$ cat src/rtl/rds_block_sync.sv
// rds_block_sync: receive-side RDS block synchronizer and checker.
// Shifts in the demodulated bit stream, finds 26-bit block boundaries from the
// offset-word checkwords, tracks the A -> B -> C/C' -> D sequence and emits
// each 16-bit information word with its block id and a checkword-error flag.
//
// Ports:
//   clk          system clock, rising edge
//   reset        asynchronous, active-high reset
//   bit_in       received bit, MSB of each block first
//   bit_valid    one-cycle strobe qualifying bit_in
//   block_data   information word of the last emitted block
//   block_id     0=A, 1=B, 2=C, 3=C', 4=D
//   block_valid  one-cycle strobe qualifying block_data/block_id/block_err
//   block_err    1 = checkword mismatch, data passed through raw
//   synced       high while locked
module rds_block_sync #(
  parameter int unsigned c_bad_limit = 8
) (
  input  logic        clk,
  input  logic        reset,
  input  logic        bit_in,
  input  logic        bit_valid,
  output logic [15:0] block_data,
  output logic [2:0]  block_id,
  output logic        block_valid,
  output logic        block_err,
  output logic        synced
);

  localparam int unsigned SR_W   = 26;
  localparam int unsigned INFO_W = 16;
  localparam int unsigned CHK_W  = 10;
  localparam int unsigned BC_W   = 5;
  localparam int unsigned BAD_W  = 5;
  localparam int unsigned ID_W   = 3;

  localparam logic [BC_W-1:0] BC_LAST = BC_W'(SR_W - 1);

  // Low ten bits of g(x) = x^10+x^8+x^7+x^5+x^4+x^3+1
  localparam logic [CHK_W-1:0] GEN_POLY = 10'h1B9;

  localparam logic [CHK_W-1:0] OFF_A  = 10'h0FC;
  localparam logic [CHK_W-1:0] OFF_B  = 10'h198;
  localparam logic [CHK_W-1:0] OFF_C  = 10'h168;
  localparam logic [CHK_W-1:0] OFF_CP = 10'h350;
  localparam logic [CHK_W-1:0] OFF_D  = 10'h1B4;

  localparam logic [ID_W-1:0] ID_A  = 3'd0;
  localparam logic [ID_W-1:0] ID_B  = 3'd1;
  localparam logic [ID_W-1:0] ID_C  = 3'd2;
  localparam logic [ID_W-1:0] ID_CP = 3'd3;
  localparam logic [ID_W-1:0] ID_D  = 3'd4;

  localparam logic [1:0] ST_SEARCH = 2'd0;
  localparam logic [1:0] ST_ACQ    = 2'd1;
  localparam logic [1:0] ST_SYNC   = 2'd2;

  logic [1:0]        state, state_n;
  logic [SR_W-1:0]   sr, sr_n;
  logic [BC_W-1:0]   bc, bc_n;
  logic [BAD_W-1:0]  bad, bad_n;
  logic [ID_W-1:0]   exp_id, exp_id_n;
  logic [INFO_W-1:0] data_n;
  logic [ID_W-1:0]   id_n;
  logic              valid_n, err_n, synced_n;

  logic [SR_W-1:0]   sr_shift;
  logic [CHK_W-1:0]  syndrome;
  logic [4:0]        hit;
  logic              any_hit;
  logic [ID_W-1:0]   hit_id;
  logic              exp_hit;
  logic [ID_W-1:0]   exp_match_id;
  logic [BAD_W-1:0]  bad_inc;

  // Remainder of info * x^10 mod g(x), bit-serial MSB first
  function automatic logic [CHK_W-1:0] chk_calc(input logic [INFO_W-1:0] info);
    logic [CHK_W-1:0] rem;
    logic             fb;
    rem = '0;
    for (int i = INFO_W - 1; i >= 0; i--) begin
      fb  = rem[CHK_W-1] ^ info[i];
      rem = {rem[CHK_W-2:0], 1'b0};
      if (fb) rem = rem ^ GEN_POLY;
    end
    return rem;
  endfunction

  // Block that follows a given block in the group sequence
  function automatic logic [ID_W-1:0] succ(input logic [ID_W-1:0] id);
    case (id)
      ID_A:        succ = ID_B;
      ID_B:        succ = ID_C;
      ID_C, ID_CP: succ = ID_D;
      default:     succ = ID_A;
    endcase
  endfunction

  // Offset detection on the window as it will be after this bit shifts in
  always_comb begin
    sr_shift = {sr[SR_W-2:0], bit_in};
    syndrome = sr_shift[CHK_W-1:0] ^ chk_calc(sr_shift[SR_W-1:CHK_W]);
    hit[0]   = (syndrome == OFF_A);
    hit[1]   = (syndrome == OFF_B);
    hit[2]   = (syndrome == OFF_C);
    hit[3]   = (syndrome == OFF_CP);
    hit[4]   = (syndrome == OFF_D);
    any_hit  = |hit;
    // Offsets are distinct, so at most one bit of hit is set
    hit_id = ID_A;
    if (hit[1]) hit_id = ID_B;
    if (hit[2]) hit_id = ID_C;
    if (hit[3]) hit_id = ID_CP;
    if (hit[4]) hit_id = ID_D;
    case (exp_id)
      ID_A:    exp_hit = hit[0];
      ID_B:    exp_hit = hit[1];
      ID_C:    exp_hit = hit[2] | hit[3];
      ID_D:    exp_hit = hit[4];
      default: exp_hit = 1'b0;
    endcase
    // At the C slot the id reports which of C / C' actually matched
    exp_match_id = (exp_id == ID_C && hit[3]) ? ID_CP : exp_id;
    bad_inc      = bad + BAD_W'(1);
  end

  // State and datapath registers
  always_ff @(posedge clk or posedge reset) begin
    if (reset) begin
      state       <= ST_SEARCH;
      sr          <= '0;
      bc          <= '0;
      bad         <= '0;
      exp_id      <= ID_A;
      block_data  <= '0;
      block_id    <= '0;
      block_valid <= 1'b0;
      block_err   <= 1'b0;
      synced      <= 1'b0;
    end else begin
      state       <= state_n;
      sr          <= sr_n;
      bc          <= bc_n;
      bad         <= bad_n;
      exp_id      <= exp_id_n;
      block_data  <= data_n;
      block_id    <= id_n;
      block_valid <= valid_n;
      block_err   <= err_n;
      synced      <= synced_n;
    end
  end

  // Next-state and output logic
  always_comb begin
    state_n  = state;
    sr_n     = sr;
    bc_n     = bc;
    bad_n    = bad;
    exp_id_n = exp_id;
    data_n   = block_data;
    id_n     = block_id;
    valid_n  = 1'b0;
    err_n    = block_err;
    synced_n = synced;

    if (bit_valid) begin
      sr_n = sr_shift;
      case (state)
        ST_SEARCH: begin
          if (any_hit) begin
            exp_id_n = succ(hit_id);
            bc_n     = '0;
            state_n  = ST_ACQ;
          end
        end

        ST_ACQ: begin
          if (bc == BC_LAST) begin
            bc_n = '0;
            if (exp_hit) begin
              state_n  = ST_SYNC;
              valid_n  = 1'b1;
              data_n   = sr_shift[SR_W-1:CHK_W];
              id_n     = exp_match_id;
              err_n    = 1'b0;
              synced_n = 1'b1;
              bad_n    = '0;
              exp_id_n = succ(exp_id);
            end else if (any_hit) begin
              // Candidate boundary was wrong; restart from the new match
              exp_id_n = succ(hit_id);
            end else begin
              state_n = ST_SEARCH;
            end
          end else begin
            bc_n = bc + BC_W'(1);
          end
        end

        ST_SYNC: begin
          if (bc == BC_LAST) begin
            bc_n     = '0;
            valid_n  = 1'b1;
            data_n   = sr_shift[SR_W-1:CHK_W];
            exp_id_n = succ(exp_id);
            if (exp_hit) begin
              id_n  = exp_match_id;
              err_n = 1'b0;
              bad_n = '0;
            end else begin
              id_n  = exp_id;
              err_n = 1'b1;
              if (bad_inc == BAD_W'(c_bad_limit)) begin
                state_n  = ST_SEARCH;
                synced_n = 1'b0;
                bad_n    = '0;
              end else begin
                bad_n = bad_inc;
              end
            end
          end else begin
            bc_n = bc + BC_W'(1);
          end
        end

        default: begin
          state_n  = ST_SEARCH;
          synced_n = 1'b0;
        end
      endcase
    end
  end

endmodule
$ cat config.mk
export PLATFORM = ihp-sg13g2
export DESIGN_NAME = rds_block_sync
export DESIGN_NICKNAME = d
export VERILOG_FILES = /design/src/rtl/rds_block_sync.sv
export SDC_FILE = /design/constraint.sdc
export NUM_CORES = 1
export LEC_CHECK = 0
export BUFFER_PORTS_ARGS = -buffer_cell sg13g2_buf_2
export CORE_ASPECT_RATIO = 1.75
export CORE_MARGIN = 25
export CORE_UTILIZATION = 40
export DETAILED_ROUTE_END_ITERATION = 10
export PLACE_DENSITY = 0.55
export SYNTH_ARGS = -nofsm -noshare
export SYNTH_HDL_FRONTEND = slang
export SYNTH_SLANG_ARGS = --single-unit
$ cat constraint.sdc
create_clock -name clk -period 3.7 [get_ports clk]
set_clock_uncertainty 0.15 [all_clocks]
set_input_delay 0.185 -clock clk [delete_from_list [all_inputs] [get_ports clk]]
set_output_delay 0.185 -clock clk [all_outputs]
set_load 0.02 [all_outputs]
==> flow_summary.ini, run 1 <==
[sta]
setup_tns_ns = 0
setup_viol = 0
finalHoldViolCount = 0
fmax_ghz = 0.327
drv_fanout = 1
setup_ws_ns = 0.645
maxSlewViolCount = 0
fin_crit_ns = 3.06
tightest_slew_ns = 0.437
rsz0062_at_grt = no
slew_headroom_pct = 82.6
period_share_pct = 82.6

[critical_path]
worstSetupPathType = reg -> reg
crit_path_start_kind = flip-flop
end_kind = flip-flop
critPathRequiredTime_ns = 3.73
arrival_ns = 3.09
crit_fanout = 8

[synth]
synth_area_per_cell_um2 = 17.5
yosysSeqAreaShare_pct = 44.0
synth_top_flop_cell = dfrbpq_1
yosys_warnings = 1
ys_ff_latch = 62
synth_cells = 394
synth_area_um2 = 6900
synthesis.nets = 398
synth_cell_types = 31

[route]
ant_nets = 0
vias = 2752
first_pass_iters = 4
routed_via_density = 6.37
wirelength_um = 11800
drc_errors = 0
drtIter0Drc = 115
wl_per_cell_um = 27.4

[global_routing]
grt_max_degree = 17
first_global_vias = 2848
metal3_usage_pct = 7.07
overflow = 0
antenna_found_initial = 0
grt_usage_pct = 5.17
use_metal2_pct = 14.2
grt_util_metal4_pct = 0.108
busiest_layer = Metal2
grt_pass1_wl_um = 18800

[layout]
drive_above_1_share_pct = 10.2
nets = 436
n_fill_cell = 976
final-instance-count-excl-fill = 432
area_delta_synth_final_pct = 12.0
antenna_cells = 0

[floorplan]
initial_utilization_pct = 41.2
dieArea_um2 = 33400
die_w_um = 149
fp-row-count = 45
io_pins = 26
taps = 0
core_um2 = 16700
die_h_um = 224

[cts]
clockRootBuffer = buf_8
clk_latency_ns = 0.31
ctsResizeCount = 0
clkSinkCount = 62
clkTransAtPathRegs_ns = 0.03
cts_made_buffers = 17
cts_max_level = 4
cts_tree = done
clk_path_buf_depth = 2

[place]
place_congestion = 0.485
placed_cells = 412
place_ws_ns = 0.605
place_hpwl_um = 9240
portBuffers = 25

[min_path]
hold_path_class = in -> reg

[job]
drv_cap = 0

[status]
outcome = complete, but fails checks
violations = fanout limit
-- cell usage after synthesis (4+ instances only) --
cell,instances,area (um^2)
nand2b_1,8,72.6
nor2_1,23,167
mux2_1,47,853
nand3_1,10,90.7
a21o_1,4,50.8
and2_1,7,63.5
o21ai_1,32,290
nand3b_1,4,50.8
a21oi_1,12,109
a22oi_1,4,43.4
inv_1,18,98.0
nand2_1,20,145
dfrbpq_1,62,3040
or3_1,4,50.8
or2_1,4,36.3
buf_1,18,131
xor2_1,14,203
a221oi_1,4,58.1
nor2b_1,4,36.3
buf_4,4,58.1
nor4_1,8,87.1
nor3_1,11,99.8
xnor2_1,58,842
-- cell type report --
cell class / count / area, um^2 / area share [%]
Inverter: 19 / 105 / 1.36
Sequential cell: 62 / 3040 / 39.3
Multi-Input combinational cell: 284 / 3430 / 44.3
Clock buffer: 17 / 749 / 9.69
Timing Repair Buffer: 48 / 403 / 5.21
Clock inverter: 2 / 10.9 / 0.141
-- cells by family after synthesis --
| family | synth area share (%) |
|---|---|
| AND/OR/NAND/NOR | 13.9 |
| XOR/XNOR | 15.1 |
| flip-flops | 44.0 |
| AO/OA/AOI/OAI | 7.99 |
| multiplexers | 12.6 |
| buffers and inverters | 6.33 |
-- placed cells by master (no fill, tap or decap), types with 3 or more instances in the layout --
cell	Yosys	routed
dfrbpq_1	62	62
buf_16	1	16
o21ai_1	32	32
nor2_1	23	23
a221oi_1	4	4
nand4_1	3	3
or2_1	4	4
and2_1	7	7
a21o_1	4	4
xor2_1	14	14
nand2b_1	8	8
or3_1	4	4
mux2_1	47	47
inv_1	18	20
nor2b_1	4	4
nand3_1	10	10
nand3b_1	4	4
nand2_1	20	20
a21oi_1	12	12
nor4_1	8	8
buf_1	18	22
buf_2	3	25
a22oi_1	4	4
xnor2_1	58	58
nor3_1	11	11
-- final timing paths --
path                               startpoint  slack (ns)                    endpoint  cells past startpoint
hold / removal                      bit_valid        0.05     block_id[0]$_DFFE_PP0P_                      3
setup / recovery           sr[14]$_DFFE_PP0P_        0.64   block_data[3]$_DFFE_PP0P_                     13
min in group asynchronous               reset        0.08  block_data[15]$_DFFE_PP0P_                      2
hold reg to reg            synced$_DFFE_PP0P_        0.15          synced$_DFFE_PP0P_                      2
setup reg to reg           sr[14]$_DFFE_PP0P_        0.64   block_data[3]$_DFFE_PP0P_                     13
max in group asynchronous               reset        2.48     block_id[0]$_DFFE_PP0P_                      5
-- repair_timing --
item | in CTS | in global routing
endpoints found under the hold margin | 1 | 0
setup buffers | 0 | 0
hold buffers | 1 | 0
-- critical path: stages (launching register included) --
cell	delay, ns
dfrbpq_1	0.30
xnor2_1	0.23
xnor2_1	0.14
xor2_1	0.23
xnor2_1	0.26
xnor2_1	0.23
mux2_2	0.18
nand4_1	0.17
o21ai_1	0.14
and4_1	0.23
o21ai_1	0.08
a21o_1	0.22
buf_1	0.21
mux2_1	0.17
-- state kept, by name, summed over array words and instances (netlist names) --
signal,cells
bad,5
bc,5
block_data,16
block_err,1
block_id,3
block_valid,1
exp_id,3
sr,25
state,2
synced,1
-- layer usage --
metal	routed length, um	vias to the layer above
Metal5	52	-
Metal4	564	2
Metal3	4380	63
Metal2	6820	1234
Metal1	-	1453
-- stage by stage --
| stage | hold slack, ns | area (um^2) | util, % |
|---|---|---|---|
| 2_1_floorplan | 0.122 | 6900 | - |
| 3_3_place_gp | 0.129 | 6960 | 41.6 |
| 3_5_place_dp | 0.137 | 6960 | 41.6 |
| 4_1_cts | 0.0316 | 7730 | 46.2 |
| 5_1_grt | 0.0611 | 7730 | 46.2 |
| 6_report | 0.0513 | 7730 | 46.2 |
Power of run 1 is left out: the tool's default activity adds up to more than one toggle a clock period on the data nets, which glitch-free logic cannot reach.
==> run 2, diff against run 1 <==
Clock period 3.7 ns to 2.9 ns, I/O delays scaled along.
==> flow_summary.ini, run 2 (synthesis gave the netlist of run 1 again) <==
[status]
outcome = complete, but fails checks
violations = fanout limit

[route]
vias = 2870
drc_errors = 0
wl_per_cell_um = 27.3
drtIter0Drc = 140
ant_nets = 0
wirelength_um = 12500
first_pass_iters = 4
routed_via_density = 6.29

[cts]
clkSinkCount = 62
clkTransAtPathRegs_ns = 0.03
cts_max_level = 4
clk_latency_ns = 0.29
cts_made_buffers = 17
clk_path_buf_depth = 2
clockRootBuffer = buf_8
cts_tree = done

[floorplan]
fp-row-count = 45
die_w_um = 149
dieArea_um2 = 33400
core_um2 = 16700
io_pins = 26
initial_utilization_pct = 41.2
taps = 0
die_h_um = 224

[job]
drv_cap = 0

[critical_path]
critPathRequiredTime_ns = 2.92
arrival_ns = 2.74
end_kind = flip-flop
crit_path_start_kind = flip-flop
regToRegSetupSlack_ns = 0.18
rr_worst_depth = 14
worstSetupPathType = reg -> reg
r2r-end = block_data[4]$_DFFE_PP0P_
r2r-start = sr[21]$_DFFE_PP0P_
crit_fanout = 8

[layout]
multi_input_area_um2 = 3430
seq_area_um2 = 3040
largestRegisters = sr x25, block_data x16
n_fill_cell = 977
layout_common_cells = 62 x dfrbpq_1, 58 x xnor2_1, 47 x mux2_1
antenna_cells = 0
nets = 460
largest_reg_flops = 25
regMostFlops = sr
final_common_cell = dfrbpq_1
area_delta_synth_final_pct = 15.0
drive_above_1_share_pct = 10.7

[sta]
hold_ws_ns = 0.0384
tightest_slew_ns = 0.381
fmax_ghz = 0.368
finalHoldViolCount = 0
setup_tns_ns = 0
period_share_pct = 93.7
setup_ws_ns = 0.184
fin_crit_ns = 2.72
setup_viol = 0
drv_fanout = 1
slew_headroom_pct = 84.8
rsz0062_at_grt = no
maxSlewViolCount = 0

[global_routing]
grt_max_degree = 17
grt_pass1_wl_um = 19600
first_global_vias = 2810
antenna_found_initial = 0
overflow = 0
grt_usage_pct = 5.38

[place]
portBuffers = 25
place_ws_ns = 0.0930
place_hpwl_um = 9750
place_congestion = 0.482

[min_path]
hold_path_class = in -> async
## run 2: changes by cell type in the layout (fill, tap and decap cells not counted)
| cell | change |
|---|---|
| a21o_2 | +1 |
| buf_4 | +2 |
| buf_2 | +2 |
| dlygate4sd3_1 | +1 |
| buf_1 | +19 |
| a21o_1 | -1 |
## run 2: cell type report
class	count	area share, %
Multi-Input combinational cell	284	43.2
Sequential cell	62	38.3
Clock buffer	17	9.44
Timing Repair Buffer	72	7.61
Inverter	19	1.33
Clock inverter	2	0.137
## run 2: worst max-delay path by stage
| stage | cells past startpoint | end | slack [ns] | start |
|---|---|---|---|---|
| floorplan | 16 | bad[3]$_DFFE_PP0P_ | 0.38 | sr[14]$_DFFE_PP0P_ |
| global placement | 14 | block_data[1]$_DFFE_PP0P_ | 0.12 | sr[14]$_DFFE_PP0P_ |
| detailed placement | 14 | block_data[4]$_DFFE_PP0P_ | 0.09 | sr[14]$_DFFE_PP0P_ |
| CTS | 14 | block_data[2]$_DFFE_PP0P_ | 0.09 | sr[14]$_DFFE_PP0P_ |
| global route | 14 | block_data[12]$_DFFE_PP0P_ | 0.003 | sr[21]$_DFFE_PP0P_ |
| finish | 14 | block_data[4]$_DFFE_PP0P_ | 0.18 | sr[21]$_DFFE_PP0P_ |
## run 2: repair_timing
action,in CTS,in global routing
hold buffers,2,0
setup buffers,0,5
resized for setup,0,1
endpoints found under the hold margin,2,0
endpoints found under the setup margin,0,19
## run 2: worst max-delay path, stage by stage, from the launching register on
cell and delay, ns:
dfrbpq_1 0.27, xnor2_1 0.21, xnor2_1 0.14, xnor2_1 0.18
buf_1 0.14, xnor2_1 0.16, nand3b_1 0.14, a22oi_1 0.15
nand4_1 0.18, o21ai_1 0.10, and4_1 0.22, o21ai_1 0.08
a21o_2 0.22, buf_4 0.13, mux2_1 0.14
## run 2: metrics by stage
step / utilization (%) / std cells / cell area [um^2]
2_1_floorplan: - / 394 / 6900
3_3_place_gp: 42.4 / 430 / 7110
3_5_place_dp: 42.4 / 430 / 7110
4_1_cts: 47.2 / 451 / 7900
5_1_grt: 47.4 / 456 / 7940
6_report: 47.4 / 456 / 7940
## run 2: routing by layer
layer   part of all wire (%)  routed length [um]  GRT usage (%)  vias up
Metal5                0.0080                   1              0        -
Metal4                   3.7                 466              0        2
Metal3                    36                4430           6.76       65
Metal2                    61                7570           15.7     1298
Metal1                     -                   -              -     1505
Power of run 2 is left out for the same reason.
==> run 3, diff against run 2 <==
Settings changed: CORE_UTILIZATION 40 to 61, PLACE_DENSITY 0.55 to 0.8.
==> flow_summary.ini, run 3 (synthesis gave the netlist of run 1 again) <==
[status]
violations = fanout limit
outcome = complete, but fails checks

[place]
place_hpwl_um = 9010
dpl_cell_area_um2 = 7000
place_congestion = 0.468
portBuffers = 25

[route]
routed_via_density = 6.59
drtIter0Drc = 228
first_pass_iters = 4
vias = 2941
wl_per_cell_um = 26.4
wl_metal2_um = 6980
drc_errors = 0
route.metal4.wl_um = 774
wirelength_um = 11800
ant_nets = 0
wl_metal3_um = 4010

[job]
drv_cap = 0

[floorplan]
fp-row-count = 36
core_um2 = 10800
die_h_um = 191
io_pins = 26
die_w_um = 130
dieArea_um2 = 24900
initial_utilization_pct = 63.7
taps = 0

[layout]
regMostFlops = sr
n_fill_cell = 481
largest_reg_flops = 25
largestRegisters = sr x25, block_data x16
layout_common_cells = 62 x dfrbpq_1, 58 x xnor2_1, 47 x mux2_1
stdcell_area_um2 = 7510
antenna_cells = 0
final_common_cell = dfrbpq_1
drive_above_1_share_pct = 11.9
nets = 450
area_delta_synth_final_pct = 8.83

[critical_path]
r2r-start = sr[14]$_DFFE_PP0P_
arrival_ns = 2.78
crit_path_start_kind = flip-flop
cp-startpoint = sr[14]$_DFFE_PP0P_
worstSetupPathType = reg -> reg
crit_fanout = 8
end_kind = flip-flop
critPathRequiredTime_ns = 2.96

[cts]
cts_made_buffers = 17
cts_tree = done
clkTransAtPathRegs_ns = 0.03
clk_latency_ns = 0.33
cts_max_level = 4
clockRootBuffer = buf_4
clkSinkCount = 62
clk_path_buf_depth = 2

[min_path]
hold_path_class = in -> async

[sta]
drv_fanout = 1
tightest_slew_ns = 0.371
setup_viol = 0
maxSlewViolCount = 0
finalHoldViolCount = 0
period_share_pct = 94.1
fin_crit_ns = 2.73
slew_headroom_pct = 85.2
fmax_ghz = 0.367

[global_routing]
use_metal2_pct = 20.3
grt_pass1_wl_um = 19000
grt_max_degree = 17
overflow = 0
metal3_usage_pct = 8.04
grt_usage_pct = 6.74
grt_util_metal4_pct = 0.147
antenna_found_initial = 0
first_global_vias = 2841
busiest_layer = Metal2
run 3: worst paths after layout:
check | depth (start not counted) | slack (ns) | end
max | 16 | 0.17 | bad[4]$_DFFE_PP0P_
min | 2 | 0.01 | synced$_DFFE_PP0P_
max reg2reg | 16 | 0.17 | bad[4]$_DFFE_PP0P_
min reg2reg | 2 | 0.14 | block_id[2]$_DFFE_PP0P_
max in group asynchronous | 4 | 2.02 | sr[11]$_DFFE_PP0P_
min in group clk | 2 | 0.14 | block_id[2]$_DFFE_PP0P_
run 3: area by class of cell:
class                      count  area [um^2]  share of cell area, %
clock buffer                  17          392                   5.22
clock inverter                 2         10.9                  0.145
inverter                      19          105                   1.40
multi-input combinational    284         3440                   45.8
sequential                    62         3040                   40.4
timing repair buffer          62          528                   7.03
run 3: metal layers:
layer	vias up	part of all wire, %
Metal1	1490	-
Metal2	1346	59
Metal3	105	34
Metal4	0	6.6
Metal5	-	0
run 3: repair_timing:
action | in CTS | in global routing
hold endpoints to repair | 2 | 0
setup endpoints to repair | 0 | 32
setup buffers | 0 | 7
resized for setup | 0 | 6
hold buffers | 2 | 0
run 3: critical path, stage by stage, from the launching register on:
cell      delay, ns
dfrbpq_1       0.26
buf_2          0.14
xor2_1         0.15
xnor2_1        0.12
buf_2          0.12
xnor2_1        0.16
xor2_1         0.15
nand3b_1       0.14
nand2_1        0.11
nand3_1        0.15
o21ai_1        0.18
and4_1         0.22
o21ai_1        0.08
a21o_1         0.17
buf_2          0.14
o21ai_1        0.11
o21ai_1        0.06
run 3: per-stage QoR:
| stage | util (%) | hold WS, ns | TNS, ns | setup slack, ns | cells |
|---|---|---|---|---|---|
| final | 69.3 | 0.0140 | 0 | 0.172 | 446 |
| after detailed placement | 64.6 | 0.128 | 0 | 0.0880 | 418 |
| after floorplan | - | 0.122 | 0 | 0.379 | 394 |
| after CTS | 68.6 | 0.00801 | 0 | 0.0699 | 439 |
| after global placement | 64.6 | 0.126 | 0 | 0.191 | 418 |
| after global routing | 69.3 | 0.0169 | -0.256 | -0.0562 | 446 |
Power of run 3 is left out for the same reason.
